File: src/rtl/mult_div_unit_pkg.sv
// mult_div_unit_pkg: shared op and state encodings for the multiply/divide unit
package mult_div_unit_pkg;
  typedef enum logic [1:0] {
    MD_MULT  = 2'b00,
    MD_MULTU = 2'b01,
    MD_DIV   = 2'b10,
    MD_DIVU  = 2'b11
  } md_op_t;
  typedef enum logic [1:0] {IDLE, RUN, FIX, DONE} md_state_t;
endpackage

File: src/rtl/mult_div_unit_sign_fix.sv
// md_sign_fix: conditional two's-complement negate, for magnitudes and result correction
module md_sign_fix #(
  parameter int W = 32
) (
  input  logic [W-1:0] x,
  input  logic         neg,
  output logic [W-1:0] y
);
  assign y = neg ? -x : x;
endmodule

File: src/rtl/mult_div_unit.sv
// mult_div_unit: iterative shift-add multiplier / restoring divider with Hi/Lo result registers
module mult_div_unit
  import mult_div_unit_pkg::*;
#(
  parameter int WIDTH = 32
) (
  input  logic             clk,
  input  logic             reset,
  input  logic             start,
  input  logic [1:0]       op,
  input  logic [WIDTH-1:0] a,
  input  logic [WIDTH-1:0] b,
  output logic             busy,
  output logic             done,
  output logic             div_zero,
  output logic [WIDTH-1:0] hi,
  output logic [WIDTH-1:0] lo
);
  localparam int CNT_W = $clog2(WIDTH) + 1;
  md_state_t state, state_nx;
  logic [CNT_W-1:0] cnt;
  logic [2*WIDTH-1:0] acc, prod_fix;
  logic [WIDTH-1:0] dvs, a_mag, b_mag, q_fix, r_fix;
  logic [WIDTH:0] sh, diff, sum;
  logic is_div, neg_q, neg_r, dz_q;
  logic op_div, op_sgn, sa, sb, b_zero, ge;
  assign op_div = op == MD_DIV || op == MD_DIVU;
  assign op_sgn = op == MD_MULT || op == MD_DIV;
  assign sa = op_sgn & a[WIDTH-1];
  assign sb = op_sgn & b[WIDTH-1];
  assign b_zero = b == '0;
  md_sign_fix #(.W(WIDTH)) u_a (.x(a), .neg(sa), .y(a_mag));
  md_sign_fix #(.W(WIDTH)) u_b (.x(b), .neg(sb), .y(b_mag));
  md_sign_fix #(.W(2*WIDTH)) u_p (.x(acc), .neg(neg_q), .y(prod_fix));
  md_sign_fix #(.W(WIDTH)) u_q (.x(acc[WIDTH-1:0]), .neg(neg_q), .y(q_fix));
  md_sign_fix #(.W(WIDTH)) u_r (.x(acc[2*WIDTH-1:WIDTH]), .neg(neg_r), .y(r_fix));
  // Divide step: shifted partial remainder is WIDTH+1 bits so the trial subtract never overflows
  assign sh = acc[2*WIDTH-1:WIDTH-1];
  assign diff = sh - {1'b0, dvs};
  assign ge = sh >= {1'b0, dvs};
  assign sum = {1'b0, acc[2*WIDTH-1:WIDTH]} + (acc[0] ? {1'b0, dvs} : '0);
  always_ff @(posedge clk or negedge reset)
    if (!reset) state <= IDLE;
    else state <= state_nx;
  always_comb begin
    state_nx = state;
    unique case (state)
      IDLE: if (start) state_nx = (op_div && b_zero) ? DONE : RUN;
      RUN:  if (cnt == CNT_W'(1)) state_nx = FIX;
      FIX:  state_nx = DONE;
      DONE: state_nx = IDLE;
    endcase
  end
  // acc holds {partial, multiplier} or {remainder, dividend/quotient}; hi/lo copy it only in DONE
  always_ff @(posedge clk or negedge reset)
    if (!reset) begin
      busy <= 1'b0;
      done <= 1'b0;
      div_zero <= 1'b0;
      hi <= '0;
      lo <= '0;
      cnt <= '0;
      acc <= '0;
      dvs <= '0;
      is_div <= 1'b0;
      neg_q <= 1'b0;
      neg_r <= 1'b0;
      dz_q <= 1'b0;
    end else begin
      busy <= state == RUN || state == FIX;
      done <= state == DONE;
      unique case (state)
        IDLE: if (start) begin
          is_div <= op_div;
          neg_q <= sa ^ sb;
          neg_r <= sa;
          dz_q <= op_div && b_zero;
          div_zero <= 1'b0;
          cnt <= CNT_W'(WIDTH);
          dvs <= op_div ? b_mag : a_mag;
          acc <= (op_div && b_zero) ? {a, {WIDTH{1'b1}}} : {{WIDTH{1'b0}}, op_div ? a_mag : b_mag};
        end
        RUN: begin
          cnt <= cnt - 1'b1;
          acc <= is_div ? {ge ? diff[WIDTH-1:0] : sh[WIDTH-1:0], acc[WIDTH-2:0], ge}
                        : {sum, acc[WIDTH-1:1]};
        end
        FIX: acc <= is_div ? {r_fix, q_fix} : prod_fix;
        DONE: begin
          hi <= acc[2*WIDTH-1:WIDTH];
          lo <= acc[WIDTH-1:0];
          div_zero <= dz_q;
        end
      endcase
    end
endmodule

File: config.mk
export PLATFORM = asap7
export DESIGN_NAME = mult_div_unit
export DESIGN_NICKNAME = d
export VERILOG_FILES = /design/src/rtl/mult_div_unit_pkg.sv /design/src/rtl/mult_div_unit_sign_fix.sv /design/src/rtl/mult_div_unit.sv
export SDC_FILE = /design/constraint.sdc
export NUM_CORES = 1
export LEC_CHECK = 0
export BUFFER_PORTS_ARGS = -buffer_cell BUFx2_ASAP7_75t_R
export CORE_MARGIN = 1
export CORE_UTILIZATION = 45
export CORNER = BC
export CTS_CLUSTER_DIAMETER = 20
export DETAILED_ROUTE_END_ITERATION = 16
export GPL_TIMING_DRIVEN = 1
export PLACE_DENSITY = 0.61
export SYNTH_ARGS = -nofsm -noshare
export SYNTH_HDL_FRONTEND = slang
export SYNTH_HIERARCHICAL = 1
export SYNTH_MINIMUM_KEEP_SIZE = 0
export SYNTH_SLANG_ARGS = --single-unit
File: constraint.sdc
# times in ps, capacitances in fF
create_clock -name clk -period 820 [get_ports clk]
set_input_delay 82 -clock clk [delete_from_list [all_inputs] [get_ports clk]]
set_output_delay 82 -clock clk [all_outputs]
set_load 5 [all_outputs]
* After elaboration in Yosys (flattened, before gate mapping) *
Cells that the tools add are included.

cells by class
  $add $sub $neg = 8
  magnitude comparators = 1
  equal/unequal tests = 11
  mux-type cells = 22
  bitwise logic cells = 3
  reductions and logical operators = 16

operators by type and width
  operator                                                                count
  64-bit two-way mux                                                      5
  32-bit two-way mux                                                      8
  64-bit one-hot mux with 3 select lines                                  1
  32-bit negator                                                          4
  64-bit negator                                                          1
  32-bit by 32-bit adder with 33-bit output                               1
  33-bit by 32-bit >= comparator with 1-bit output                        1
  32-bit logical NOT                                                      1
  32-bit subtractor                                                       1
  6-bit one-hot mux with 2 select lines                                   1
  2-bit equality test (second input constant)                             4
  2-bit one-hot mux with 4 select lines                                   1
  2-bit AND reduction                                                     4
  6-bit by 1-bit equality test with 1-bit output (second input constant)  1
  2-bit two-way mux                                                       3
  6-bit two-way mux                                                       1
  2-bit != test (second input constant)                                   3
  3-bit != test (second input constant)                                   2
  6-bit by 1-bit subtractor with 6-bit output (second input constant)     1
  2-bit logical NOT                                                       2
  4-bit AND reduction                                                     1
  2-bit nonzero test                                                      2
  1-bit logical OR                                                        3
  3-bit AND reduction                                                     1
  other kinds (7)                                                         8

storage, ports and cells
  bits in registers = 175
  input port bits = 69
  output and inout bits = 67

* Logic depth before layout (Yosys ltp) *
Gate-level depths: netlist of run 1.

  depth in word-level cells = 8
  gate-level depth with buffers = 19
  gate-level depth less buffers = 13

* By module *
Netlist of run 1, hierarchy kept.

by module, submodules not included
  module                  instances  cells an instance  area each (um^2)
  mult_div_unit           1          2,101              257.789
  md_sign_fix at u_a ...  4          104                13.282
  md_sign_fix at u_p      1          241                28.402

* Worst setup path after synthesis of run 1 *
No wires, ideal clock.

  path kind = flip-flop to flip-flop
  from = register acc[0]
  to = register acc[57]
  arrival = 444.5 ps
  data required time = 805.3 ps
  path slack = 360.7 ps
  stages on the path, launching flop included = 20
  path buffers = 6
  clock period less this slack = 459.3 ps
  path through = DFFASRHQNx1 -> BUFx3 -> BUFx3 -> BUFx3 -> BUFx2 -> BUFx2 -> BUFx2 -> OR2x2 -> FAx1 -> INVx1 -> OR4x1 -> OA21x2 -> AO31x2 -> AO211x2 -> OA211x2 -> OA21x2 -> XNOR2x2 -> OA21x2 -> AND4x1 -> OA22x2

between the ends
  longest elaborated chain between the ends = 4

ends and longest elaborated chain
  item                                                                             line                                              source
  from (decl)                                                                      mult_div_unit.sv:22                               logic [2*WIDTH-1:0] acc, prod_fix;
  from (signal assigned)                                                           mult_div_unit.sv:81                               acc <= (op_div && b_zero) ? {a, {WIDTH{1'b1}}} : {{WIDTH{1'b0}}, op_div ? a_mag : b_mag};
  from (signal assigned)                                                           mult_div_unit.sv:85                               acc <= is_div ? {ge ? diff[WIDTH-1:0] : sh[WIDTH-1:0], acc[WIDTH-2:0], ge}
  from (signal assigned)                                                           mult_div_unit.sv:88                               FIX: acc <= is_div ? {r_fix, q_fix} : prod_fix;
  64-bit negator or 32-bit two-way mux (tied branches)                             mult_div_unit_sign_fix.sv:9, mult_div_unit.sv:41
  64-bit two-way mux or 32-bit by 32-bit adder with 33-bit output (tied branches)  mult_div_unit_sign_fix.sv:9, mult_div_unit.sv:41
  64-bit two-way mux (on tied branches)                                            mult_div_unit.sv:88, mult_div_unit.sv:85
  64-bit one-hot mux with 3 select lines (*)                                       mult_div_unit.sv:72                               unique case (state)

Every way passes the cells marked *; elsewhere a longest branch is shown, timed or not. The select of a mux whose other input is x is not followed.
A chain may end at the register's enable or synchronous reset.

* Worst setup path after layout of run 1 *
  from = input op[1]
  to = register acc[63]

between the ends
  longest elaborated chain between the ends = 6

ends and longest elaborated chain
  item                                        line                 source
  from (decl)                                 mult_div_unit.sv:10  input logic [1:0] op,
  2-bit equality test                         mult_div_unit.sv:27  assign op_div = op == MD_DIV || op == MD_DIVU;
  1-bit logical OR (*)                        mult_div_unit.sv:27
  1-bit logical AND (*)                       mult_div_unit.sv:81
  64-bit two-way mux (*)                      mult_div_unit.sv:81
  64-bit two-way mux (*)                      mult_div_unit.sv:73  IDLE: if (start) begin
  64-bit one-hot mux with 3 select lines (*)  mult_div_unit.sv:72

Marks and branches as above.

==> metrics.md, run 1 <==
| Metric | Value |
|---|---|
| Slew Limit Fails | `0` |
| Synth Cell Area | `approximately 340 µm²` |
| Max Fclk | `between 1500 and 2000 MHz` |
| Dpl hpwl | `7220 µm` |
| Main combinational cell family by area after synthesis | `compound AO/OA/AOI/OAI gates` |
| Routed WL | `9580 µm` |
| DRC viols | `0` |
| H-tree Lvls | `4` |
| Crit path max fanout | `61` |
| Ant. Diodes | `0` |
| Final #Nets | `a little under 3000` |
| Synth top cells by count | `231 x OA21x2, 230 x NAND2x1, 214 x INVx1` |
| Share of layout cells above drive strength 1 | `around two fifths` |
| Final Setup Violations | `0` |
| Critical Path Source Type | `input pin` |
| XOR/XNOR Fraction of Synth Area | `15.3%` |
| Yosys cell types | `54` |
| Routed Antenna Nets | `0` |
| Hold-fix buffers, CTS | `0` |
| DR WL/cell | `3.04 µm` |
| Tightest Pin Transition | `about 240 ps` |
| Crit path required time | `872 ps` |
| RePlAce Congestion | `0.621` |
| Mean Syn Cell Area | `0.123 µm²` |
| Worst vdd ir | `between 4000 and 5000 µV` |
| Multi-input gate area | `between 200 and 250 µm²` |
| Final worst setup slack | `265 ps` |
| DR pass1 iterations | `4` |
| Routed via count | `27400` |
| Fin crit share | `67.6%` |
| Starting Density | `45.4%` |
| Status | `finished clean` |
| Clock tree root driver cell | `BUFx8` |
| Post-synthesis cell count | `2758` |
| CTS clk-pin slew, worst paths | `12 ps` |
| Most common flop cell mapped by yosys | `DFFASRHQNx1` |
| Synth top area share | `between 10% and 20%` |
| Setup WS pre-CTS | `around 220 ps` |
| DIE AREA | `868 µm²` |
| Count leader, synth | `OA21x2` |
| Maximum capacitance violations | `0` |
| Post-synthesis adder-cell area fraction | `1.59%` |
| Initial DRC Count | `640` |
| Core box area | `around 750 µm²` |
| Endpoints failing hold | `0` |
| HP Class | `input pin to asynchronous set/reset pin` |
| Register area | `approximately 66 µm²` |
| Worst Skew | `15.8 ps` |
| Filler Cell Count | `between 4000 and 5000` |
| Postcts setup bufs | `0` |
| CTS resizes | `0` |
| Vias per cell | `8.72` |
| CTS tree | `done` |
| # rows | `101` |
| Critical path class | `input pin to flop` |
| P&R area growth vs syn | `4.68%` |
| DIE HEIGHT | `29.5 µm` |
| Max_slew headroom | `25.3%` |
| Chip width | `approximately 29 µm` |
| Min Tclk post-route | `555 ps` |
| Pin count of the biggest net entering global routing | `81` |
| Area leader, netlist | `DFFASRHQNx1` |
| Sink Count | `175` |
| Number of global-route vias before repair | `23100` |
| Synth top area cells | `DFFASRHQNx1 20%, XNOR2x2 7.9%, OA21x2 6.9%` |
| Sequential area share after synthesis | `19.6%` |
| Seq cells post-synth | `around 180` |
| Worst Setup End Kind | `flop` |
| Tot GR Track Use | `13.0%` |
| Latest clock arrival within the worst-skew pair | `73 ps` |
| Lkg Pwr | `218 nW` |
| Top-Level Pins | `around 140` |
| Grt ovf | `0` |
| Power Total | `5.46 mW` |
| Arrival time at the worst endpoint | `607 ps` |
| First-pass GRT wire length | `14000 µm` |
| Simple-Gate Fraction of Synth Area | `25.7%` |
| Bufs on Longest Clock Path | `2` |
| Final TNS setup | `0 ps` |
| Post-synthesis compound-gate area fraction | `29.6%` |
| Power density over cell area | `15400 nW/µm²` |
| Warnings, synthesis | `37` |
| RSZ-0062 raised after global routing | `no` |
| Num CTS Buffers | `17` |
| Post-synthesis async set-or-reset flop share | `100%` |
| Port Buffers | `135` |
## worst max-delay path, cell delays in order
cell and delay (ps):
BUFx3 50, INVx1 51, OR4x1 36, OR3x1 22, OR5x1 99, NOR2x1 112, AO221x1 43, INVx1 7
OA211x2 25, INVx1 8, OA222x2 24
## area by class of cell
type                            instances  area share, %
Multi-Input combinational cell       2135           68.9
Sequential cell                       175           18.7
Timing Repair Buffer                  151           3.19
Inverter                              226           2.85
Tie cell                              175           2.15
Tap cell                              253           2.08
Clock buffer                           21           1.65
Clock inverter                         11          0.497
## sequential cells by signal (all words and copies together) (netlist names)
name	count
div_zero	1
dvs	32
state	2
neg_q	1
lo	32
hi	32
acc	64
is_div	1
neg_r	1
busy	1
done	1
cnt	6
dz_q	1
## final timing paths
path	from	endpoint	slack, ps	cells past startpoint
setup reg to reg	acc[0]	acc[57]	351	12
hold reg to reg	dz_q	div_zero	38	1
max in group asynchronous	reset	dvs[5]	600	3
min in group clk	a[30]	acc[62]	34	3
setup / recovery	op[1]	acc[63]	265	11
hold / removal	reset	lo[29]	20	1
## cell families (layout without fill, tap and decap cells)
| family | Yosys count | after routing |
|---|---|---|
| AO/OA/AOI/OAI | 851 | 851 |
| XOR/XNOR | 320 | 320 |
| adder cells (fa/ha/maj) | 40 | 40 |
| buffers and inverters | 447 | 409 |
| flip-flops | 175 | 175 |
| other | 1 | 175 |
| AND/OR/NAND/NOR | 924 | 924 |
## through the flow
stage | cells | util [%] | cell area [µm²] | hold slack, ps
floorplan | 2932 | - | 347 | 36.5
detailed placement | 3115 | 46.5 | 348 | 37.9
CTS | 3147 | 47.5 | 355 | 27.2
global route | 3147 | 47.5 | 355 | 19.7
finish | 3147 | 47.5 | 355 | 20.1
global placement | 3115 | 46.5 | 348 | 38.2
## metal layers
metal	part of all wire, %	routed length, µm	GRT usage (%)
M5	1.5	139	1.74
M6	0	0	0
M3	48	4580	25.4
M2	38	3690	32.2
M7	0	0	0
M4	12	1180	4.05
## cells in the final DEF, fill, tap and decap left out, types with 32 or more instances in the layout
master	instances
XOR2x1	32
OA31x2	48
BUFx2	135
OA21x2	231
AND2x2	157
AOI21x1	71
TIEHIx1	175
NAND2x1	230
NOR2x1	105
INVx1	211
AO221x1	34
OA211x2	100
MAJx2	38
DFFASRHQNx1	175
OAI21x1	35
OR3x1	98
XNOR2x2	168
XOR2x2	112
AO21x1	210
OR4x1	128
OR5x1	42
OR2x2	73
## where the power goes
group / internal (mW) / switching (mW) / leakage [nW]
logic: 2.19 / 1.98 / 191
registers: 0.589 / 0.327 / 21.0
clock network: 0.217 / 0.159 / 6.75
No activity file was read; power rests on OpenSTA's default activity.
==> run 2: changes to the inputs <==
Settings changed: ABC_AREA set to 1.
Clock period 820 ps to 528 ps, I/O delays scaled along.
==> metrics.md, run 2 <==
| Metric | Value |
|---|---|
| Critical Path Source Type | `flop` |
| Lkg Pwr | `245 nW (+12%)` |
| Fin crit share | `77.5%` |
| Dpl hpwl | `9710 µm (+34%)` |
| Synth top cells by count | `618 x NOR2x1, 592 x NAND2x1, 458 x INVx1` |
| Power density over cell area | `11600 nW/µm² (-25%)` |
| Most frequent cells in the layout | `616 x NOR2x1, 592 x NAND2x1, 454 x INVx1` |
| Number of flip-flops in the largest register | `64 (unchanged)` |
| Port Buffers | `135 (unchanged)` |
| Synth Cell Area | `404 µm² (+19%)` |
| Sink Count | `175 (unchanged)` |
| Hold-fix buffers, CTS | `0 (unchanged)` |
| Mean Syn Cell Area | `0.110 µm² (-11%)` |
| DR WL/cell | `2.97 µm (-2.4%)` |
| Final core utilization | `48.2% (+0.68 points)` |
| Synth top area cells | `DFFASRHQNx1 16%, NOR2x1 13%, NAND2x1 13%` |
| Tightest Pin Transition | `293 ps (+53.7 ps)` |
| Placed Area | `418 µm² (+20%)` |
| Worst Setup End Kind | `flop` |
| GR Util M3 | `28.6% (+3.3 points)` |
| Min Tclk post-route | `409 ps` |
| Num CTS Buffers | `17 (unchanged)` |
| Share of layout cells above drive strength 1 | `20.2% (-21 points)` |
| Crit path max fanout | `34 (-44%)` |
| DR pass1 iterations | `4 (unchanged)` |
| Final TNS setup | `0 ps (unchanged)` |
| FF-to-FF End | `acc[55]` |
| Postcts setup bufs | `0 (unchanged)` |
| Chip width | `32.0 µm (+8.5%)` |
| Start of the worst register-to-register path | `acc[34]` |
| Starting Density | `45.5% (+0.12 points)` |
| Initial DRC Count | `649 (+1.4%)` |
| DIE HEIGHT | `32.0 µm (+8.5%)` |
| Routed Antenna Nets | `0 (unchanged)` |
| Max_slew headroom | `8.49% (-17 points)` |
| Vias per cell | `7.78 (-11%)` |
| Status | `finished clean` |
| Arrival time at the worst endpoint | `457 ps (-150 ps)` |
| DRC viols | `0 (unchanged)` |
| Synth top area share | `16.4% (-3.1 points)` |
| HP Class | `input pin to asynchronous set/reset pin` |
| R2R depth | `14 (+2)` |
| Final instance area | `428 µm² (+20%)` |
| Post-synthesis cell count | `3671 (+33%)` |
| Critical path class | `flop to flop` |
| Slew Limit Fails | `0 (unchanged)` |
| Pin count of the biggest net entering global routing | `134 (+65%)` |
| Commonest non-fill, non-tap cell in the layout | `NOR2x1` |
| # rows | `110 (+8.9%)` |
| P&R area growth vs syn | `5.91%` |
| Setup WS pre-CTS | `137 ps (-84.8 ps)` |
| Global-route M2 utilization | `33.5% (+1.3 points)` |
| H-tree Lvls | `4 (unchanged)` |
| Worst path cell trace | `INVx2, NAND2x1, AOI21x1, INVx2, OAI21x1, AOI21x1, NOR2x2, OAI21x1, NAND2x2, INVx4, NOR2x1, NOR2x1, OAI21x1, AOI21x1` |
| Worst vdd ir | `4550 µV (-5.3%)` |
| Sequential area share after synthesis | `16.4% (-3.1 points)` |
| Count leader, synth | `NOR2x1` |
| Worst setup endpoint | `acc[55]` |
| Top-Level Pins | `136 (unchanged)` |
| Most common flop cell mapped by yosys | `DFFASRHQNx1` |
| Post-synthesis async set-or-reset flop share | `100% (unchanged)` |
| Tot GR Track Use | `14.2% (+1.2 points)` |
| Final Setup Violations | `0 (unchanged)` |
| CTS tree | `done` |
| R2R setup slack | `119 ps (-232 ps)` |
| Crit path largest cell delay | `70 ps (-42 ps)` |
| Core box area | `889 µm² (+19%)` |
| CTS clk-pin slew, worst paths | `14 ps (+2 ps)` |
| Slowest CP cell | `DFFASRHQNx1` |
| GRT busiest layer | `M2` |
| CTS resizes | `0 (unchanged)` |
| RePlAce Congestion | `0.650 (+4.5%)` |
| Clock tree root driver cell | `BUFx8` |
| Max Fclk | `2440 MHz` |
| Routed via count | `32300 (+18%)` |
| Bufs on Longest Clock Path | `2 (unchanged)` |
| Yosys cell types | `42 (-22%)` |
| Power Total | `4.96 mW (-9.3%)` |
| Routed WL | `12300 µm (+29%)` |
| Latest clock arrival within the worst-skew pair | `66 ps (-7 ps)` |
| DIE AREA | `1020 µm² (+18%)` |
| First-pass GRT wire length | `17600 µm (+26%)` |
| Worst Setup SP | `acc[34]` |
| Number of global-route vias before repair | `27600 (+20%)` |
| Grt ovf | `0 (unchanged)` |
| Seq cells post-synth | `175 (unchanged)` |
| Ant. Diodes | `0 (unchanged)` |
| Crit path required time | `576 ps (-296 ps)` |
| Endpoints failing hold | `0 (unchanged)` |
| Final worst setup slack | `119 ps (-147 ps)` |
| Top reg by flops | `acc` |
| Warnings, synthesis | `37 (unchanged)` |
| Maximum capacitance violations | `0 (unchanged)` |
| RSZ-0062 raised after global routing | `no` |
| Area leader, netlist | `DFFASRHQNx1` |
| Worst Skew | `6.92 ps (-8.86 ps)` |
| Global Route M4 Usage | `4.37% (+0.32 points)` |
| Final #Nets | `3930 (+33%)` |
run 2: how the worst min path moves through the flow:
stage | start | to | slack, ps | cells past startpoint
after floorplan | reset | acc[0] | 36 | 0
after CTS | reset | done | 6 | 1
after detailed placement | cnt[3] | cnt[3] | 43 | 1
after global placement | cnt[3] | cnt[3] | 44 | 1
after global routing | reset | done | 4 | 1
final | reset | done | 2 | 1
run 2: layer usage:
metal / up-vias / routed length (µm)
M7: - / 0
M6: 0 / 13
M5: 2 / 288
M4: 171 / 1330
M3: 1992 / 5960
M2: 18100 / 4730
M1: 12000 / -
run 2: layout make-up:
type / count / area [µm²]
timing repair buffer: 168 / 13.2
multi-input combinational: 2840 / 301
fill: 5038 / 461
tie: 175 / 7.65
clock buffer: 18 / 5.48
sequential: 175 / 66.3
clock inverter: 14 / 4.24
inverter: 482 / 21.7
tap: 276 / 8.05
run 2: worst max-delay path: cells and delay by family, from the launching register on:
kind / cells / cell delay (ps)
AO/OA/AOI/OAI: 6 / 112
flip-flops: 1 / 70
AND/OR/NAND/NOR: 5 / 106
buffers and inverters: 3 / 87
run 2: report_power, final:
part	total [mW]	leakage [nW]	switching (mW)	internal, mW
sequential	0.818	20.8	0.167	0.651
clock	0.618	7.28	0.286	0.332
combinational	3.52	217	2.15	1.37
total	4.96	245	2.61	2.35
run 2: per-stage QoR:
step | hold WS (ps) | cells
floorplan | 35.9 | 3845
global placement | 43.5 | 4116
detailed placement | 43.4 | 4116
CTS | 5.70 | 4148
global route | 4.08 | 4148
finish | 2.11 | 4148
run 2: logic make-up (layout without fill, tap and decap cells):
group	after synthesis	count (layout)	share of synthesized area, %
other	1	175	0.0108
AND/OR/NAND/NOR	1534	1534	35.5
flip-flops	175	175	16.4
buffers and inverters	655	682	9.03
adder cells (fa/ha/maj)	3	3	0.134
XOR/XNOR	251	251	10.0
AO/OA/AOI/OAI	1052	1052	28.9
==> run 3: changes to the inputs <==
Settings changed: ABC_AREA 1 to 0, PLACE_DENSITY 0.61 to 0.63.
Clock period 528 ps to 345 ps, I/O delays scaled along.
==> metrics.md, run 3 (synthesis gave the netlist of run 1 again) <==
| Metric | Value |
|---|---|
| Arrival time at the worst endpoint | `398 ps (-59 ps)` |
| GRT busiest layer | `M2` |
| Commonest non-fill, non-tap cell in the layout | `BUFx3` |
| DR pass1 iterations | `4 (unchanged)` |
| First-pass GRT wire length | `14800 µm (-16%)` |
| Worst Skew | `19.1 ps (+12.2 ps)` |
| Crit path required time | `390 ps (-185 ps)` |
| DIE HEIGHT | `29.5 µm (-7.8%)` |
| Routed via count | `28800 (-11%)` |
| Post-Layout Cell Count | `3436 (-17%)` |
| Critical path class | `flop to flop` |
| Worst vdd ir | `13100 µV (+190%)` |
| Setup WS pre-CTS | `-2.69 ps (-139 ps)` |
| Port Buffers | `135 (unchanged)` |
| Final worst setup slack | `-7.42 ps (-126 ps)` |
| Latest clock arrival within the worst-skew pair | `75 ps (+9 ps)` |
| CTS tree | `done` |
| Starting Density | `45.4% (-0.12 points)` |
| Power density over cell area | `36700 nW/µm² (+220%)` |
| Final Setup Violations | `7 (+7)` |
| Number of global-route vias before repair | `25000 (-9.5%)` |
| Routed WL | `10100 µm (-18%)` |
| Global-route M2 utilization | `33.1% (-0.38 points)` |
| Global Route M4 Usage | `4.42% (+0.051 points)` |
| Ant. Diodes | `0 (unchanged)` |
| Max Fclk | `2840 MHz (+16%)` |
| Placed insts | `3377 (-18%)` |
| DIE AREA | `868 µm² (-15%)` |
| DR WL/cell | `2.94 µm (-0.85%)` |
| Slew Limit Fails | `18 (+18)` |
| Num CTS Buffers | `17 (unchanged)` |
| Bufs on Longest Clock Path | `2 (unchanged)` |
| # rows | `101 (-8.2%)` |
| Failing checks | `max-slew violations, negative setup slack` |
| GR Util M3 | `27.1% (-1.5 points)` |
| CTS clk-pin slew, worst paths | `14 ps (about the same)` |
| Vias per cell | `8.40 (+8.0%)` |
| Core box area | `748 µm² (-16%)` |
| Max_slew headroom | `-1.84% (-10 points)` |
| Routed Antenna Nets | `0 (unchanged)` |
| Lkg Pwr | `242 nW (-0.95%)` |
| Initial DRC Count | `782 (+20%)` |
| RSZ-0062 raised after global routing | `yes` |
| H-tree Lvls | `4 (unchanged)` |
| Chip width | `29.5 µm (-7.8%)` |
| Final core utilization | `51.1% (+2.9 points)` |
| Tightest Pin Transition | `326 ps (+33.1 ps)` |
| Most frequent cells in the layout | `271 x BUFx3, 231 x OA21x2, 230 x NAND2x1` |
| Pin count of the biggest net entering global routing | `122 (-9.0%)` |
| Fin crit share | `102% (+25 points)` |
| Min Tclk post-route | `352 ps (-56.9 ps)` |
| Crit path max fanout | `7 (-79%)` |
| Endpoints failing hold | `0 (unchanged)` |
| Maximum capacitance violations | `0 (unchanged)` |
| P&R area growth vs syn | `12.7%` |
| Final TNS setup | `-31.5 ps (-31.5 ps)` |
| HP Class | `input pin to flop` |
| Power Total | `14.0 mW (+180%)` |
| Placed Area | `372 µm² (-11%)` |
| Status | `finished, violations left` |
| Top reg by flops | `acc` |
| Number of flip-flops in the largest register | `64 (unchanged)` |
| Critical Path Source Type | `flop` |
| Dpl hpwl | `7870 µm (-19%)` |
| Final #Nets | `3241 (-18%)` |
| Sink Count | `175 (unchanged)` |
| Top-Level Pins | `136 (unchanged)` |
| Share of layout cells above drive strength 1 | `46.7% (+26 points)` |
| Worst Setup End Kind | `flop` |
| Final instance area | `382 µm² (-11%)` |
| Hold Slack | `1.95 ps (-0.160 ps)` |
| Grt ovf | `0 (unchanged)` |
| DRC viols | `0 (unchanged)` |
| Tot GR Track Use | `13.7% (-0.46 points)` |
| Clock tree root driver cell | `BUFx8` |
| RePlAce Congestion | `0.645 (-0.65%)` |
[run 3: cell types whose count changed in the layout (fill, tap and decap cells not counted), sizes merged, moves of 119 or more]
cell / before / now
NOR2: 639 / 106
NAND2: 616 / 230
OAI21: 334 / 35
BUF: 186 / 460
INV: 484 / 236
AOI21: 250 / 71
OA21: 67 / 231
OR4: 17 / 136
[run 3: path summary, 6_finish.rpt]
path / from / cells past startpoint / endpoint / slack (ps)
min in group asynchronous: reset / 3 / lo[28] / 8
min: a[28] / 5 / dvs[28] / 2
max: acc[0] / 13 / acc[57] / -7
max in group asynchronous: reset / 4 / acc[48] / 220
min reg2reg: dz_q / 1 / div_zero / 38
max reg2reg: acc[0] / 13 / acc[57] / -7
[run 3: area by class of cell]
type                            instances  area (µm²)
Timing Repair Buffer                  440        38.3
Tie cell                              175        7.65
Inverter                              226        10.2
Clock inverter                         12        1.59
Multi-Input combinational cell       2135         245
Fill cell                            3910         366
Tap cell                              253        7.38
Clock buffer                           20        5.95
Sequential cell                       175        66.3
[run 3: where the power goes]
group / switching [mW] / internal [mW]
Clock: 0.389 / 0.525
Combinational: 5.52 / 5.91
Sequential: 0.278 / 1.40
Total: 6.18 / 7.84
[run 3: timing repair]
item / CTS / global route
endpoints found under the setup margin: 10 / 16
gates resized for setup: 6 / 7
gates cloned: 0 / 0
setup buffers: 5 / 16
hold buffers: 6 / 0
hold endpoints to repair: 36 / 0
pin swaps: 9 / 21
[run 3: metal layers]
metal | up-vias | part of all wire (%) | routed length, µm
M7 | - | 0 | 0
M2 | 16000 | 37 | 3710
M3 | 2331 | 48 | 4830
M6 | 0 | 0.020 | 2
M5 | 5 | 2.1 | 217
M1 | 10300 | - | -
M4 | 177 | 13 | 1350
[run 3: worst max-delay path: stages, from the launching register on]
cell,delay [ps]
DFFASRHQNx1,58
BUFx6f,23
BUFx3,17
OA21x2,17
OR4x1,29
AO32x1,25
AO31x2,19
AO211x2,20
OA211x2,27
OA21x2,19
XNOR2x2,20
OA21x2,14
AND4x1,21
OA22x2,16
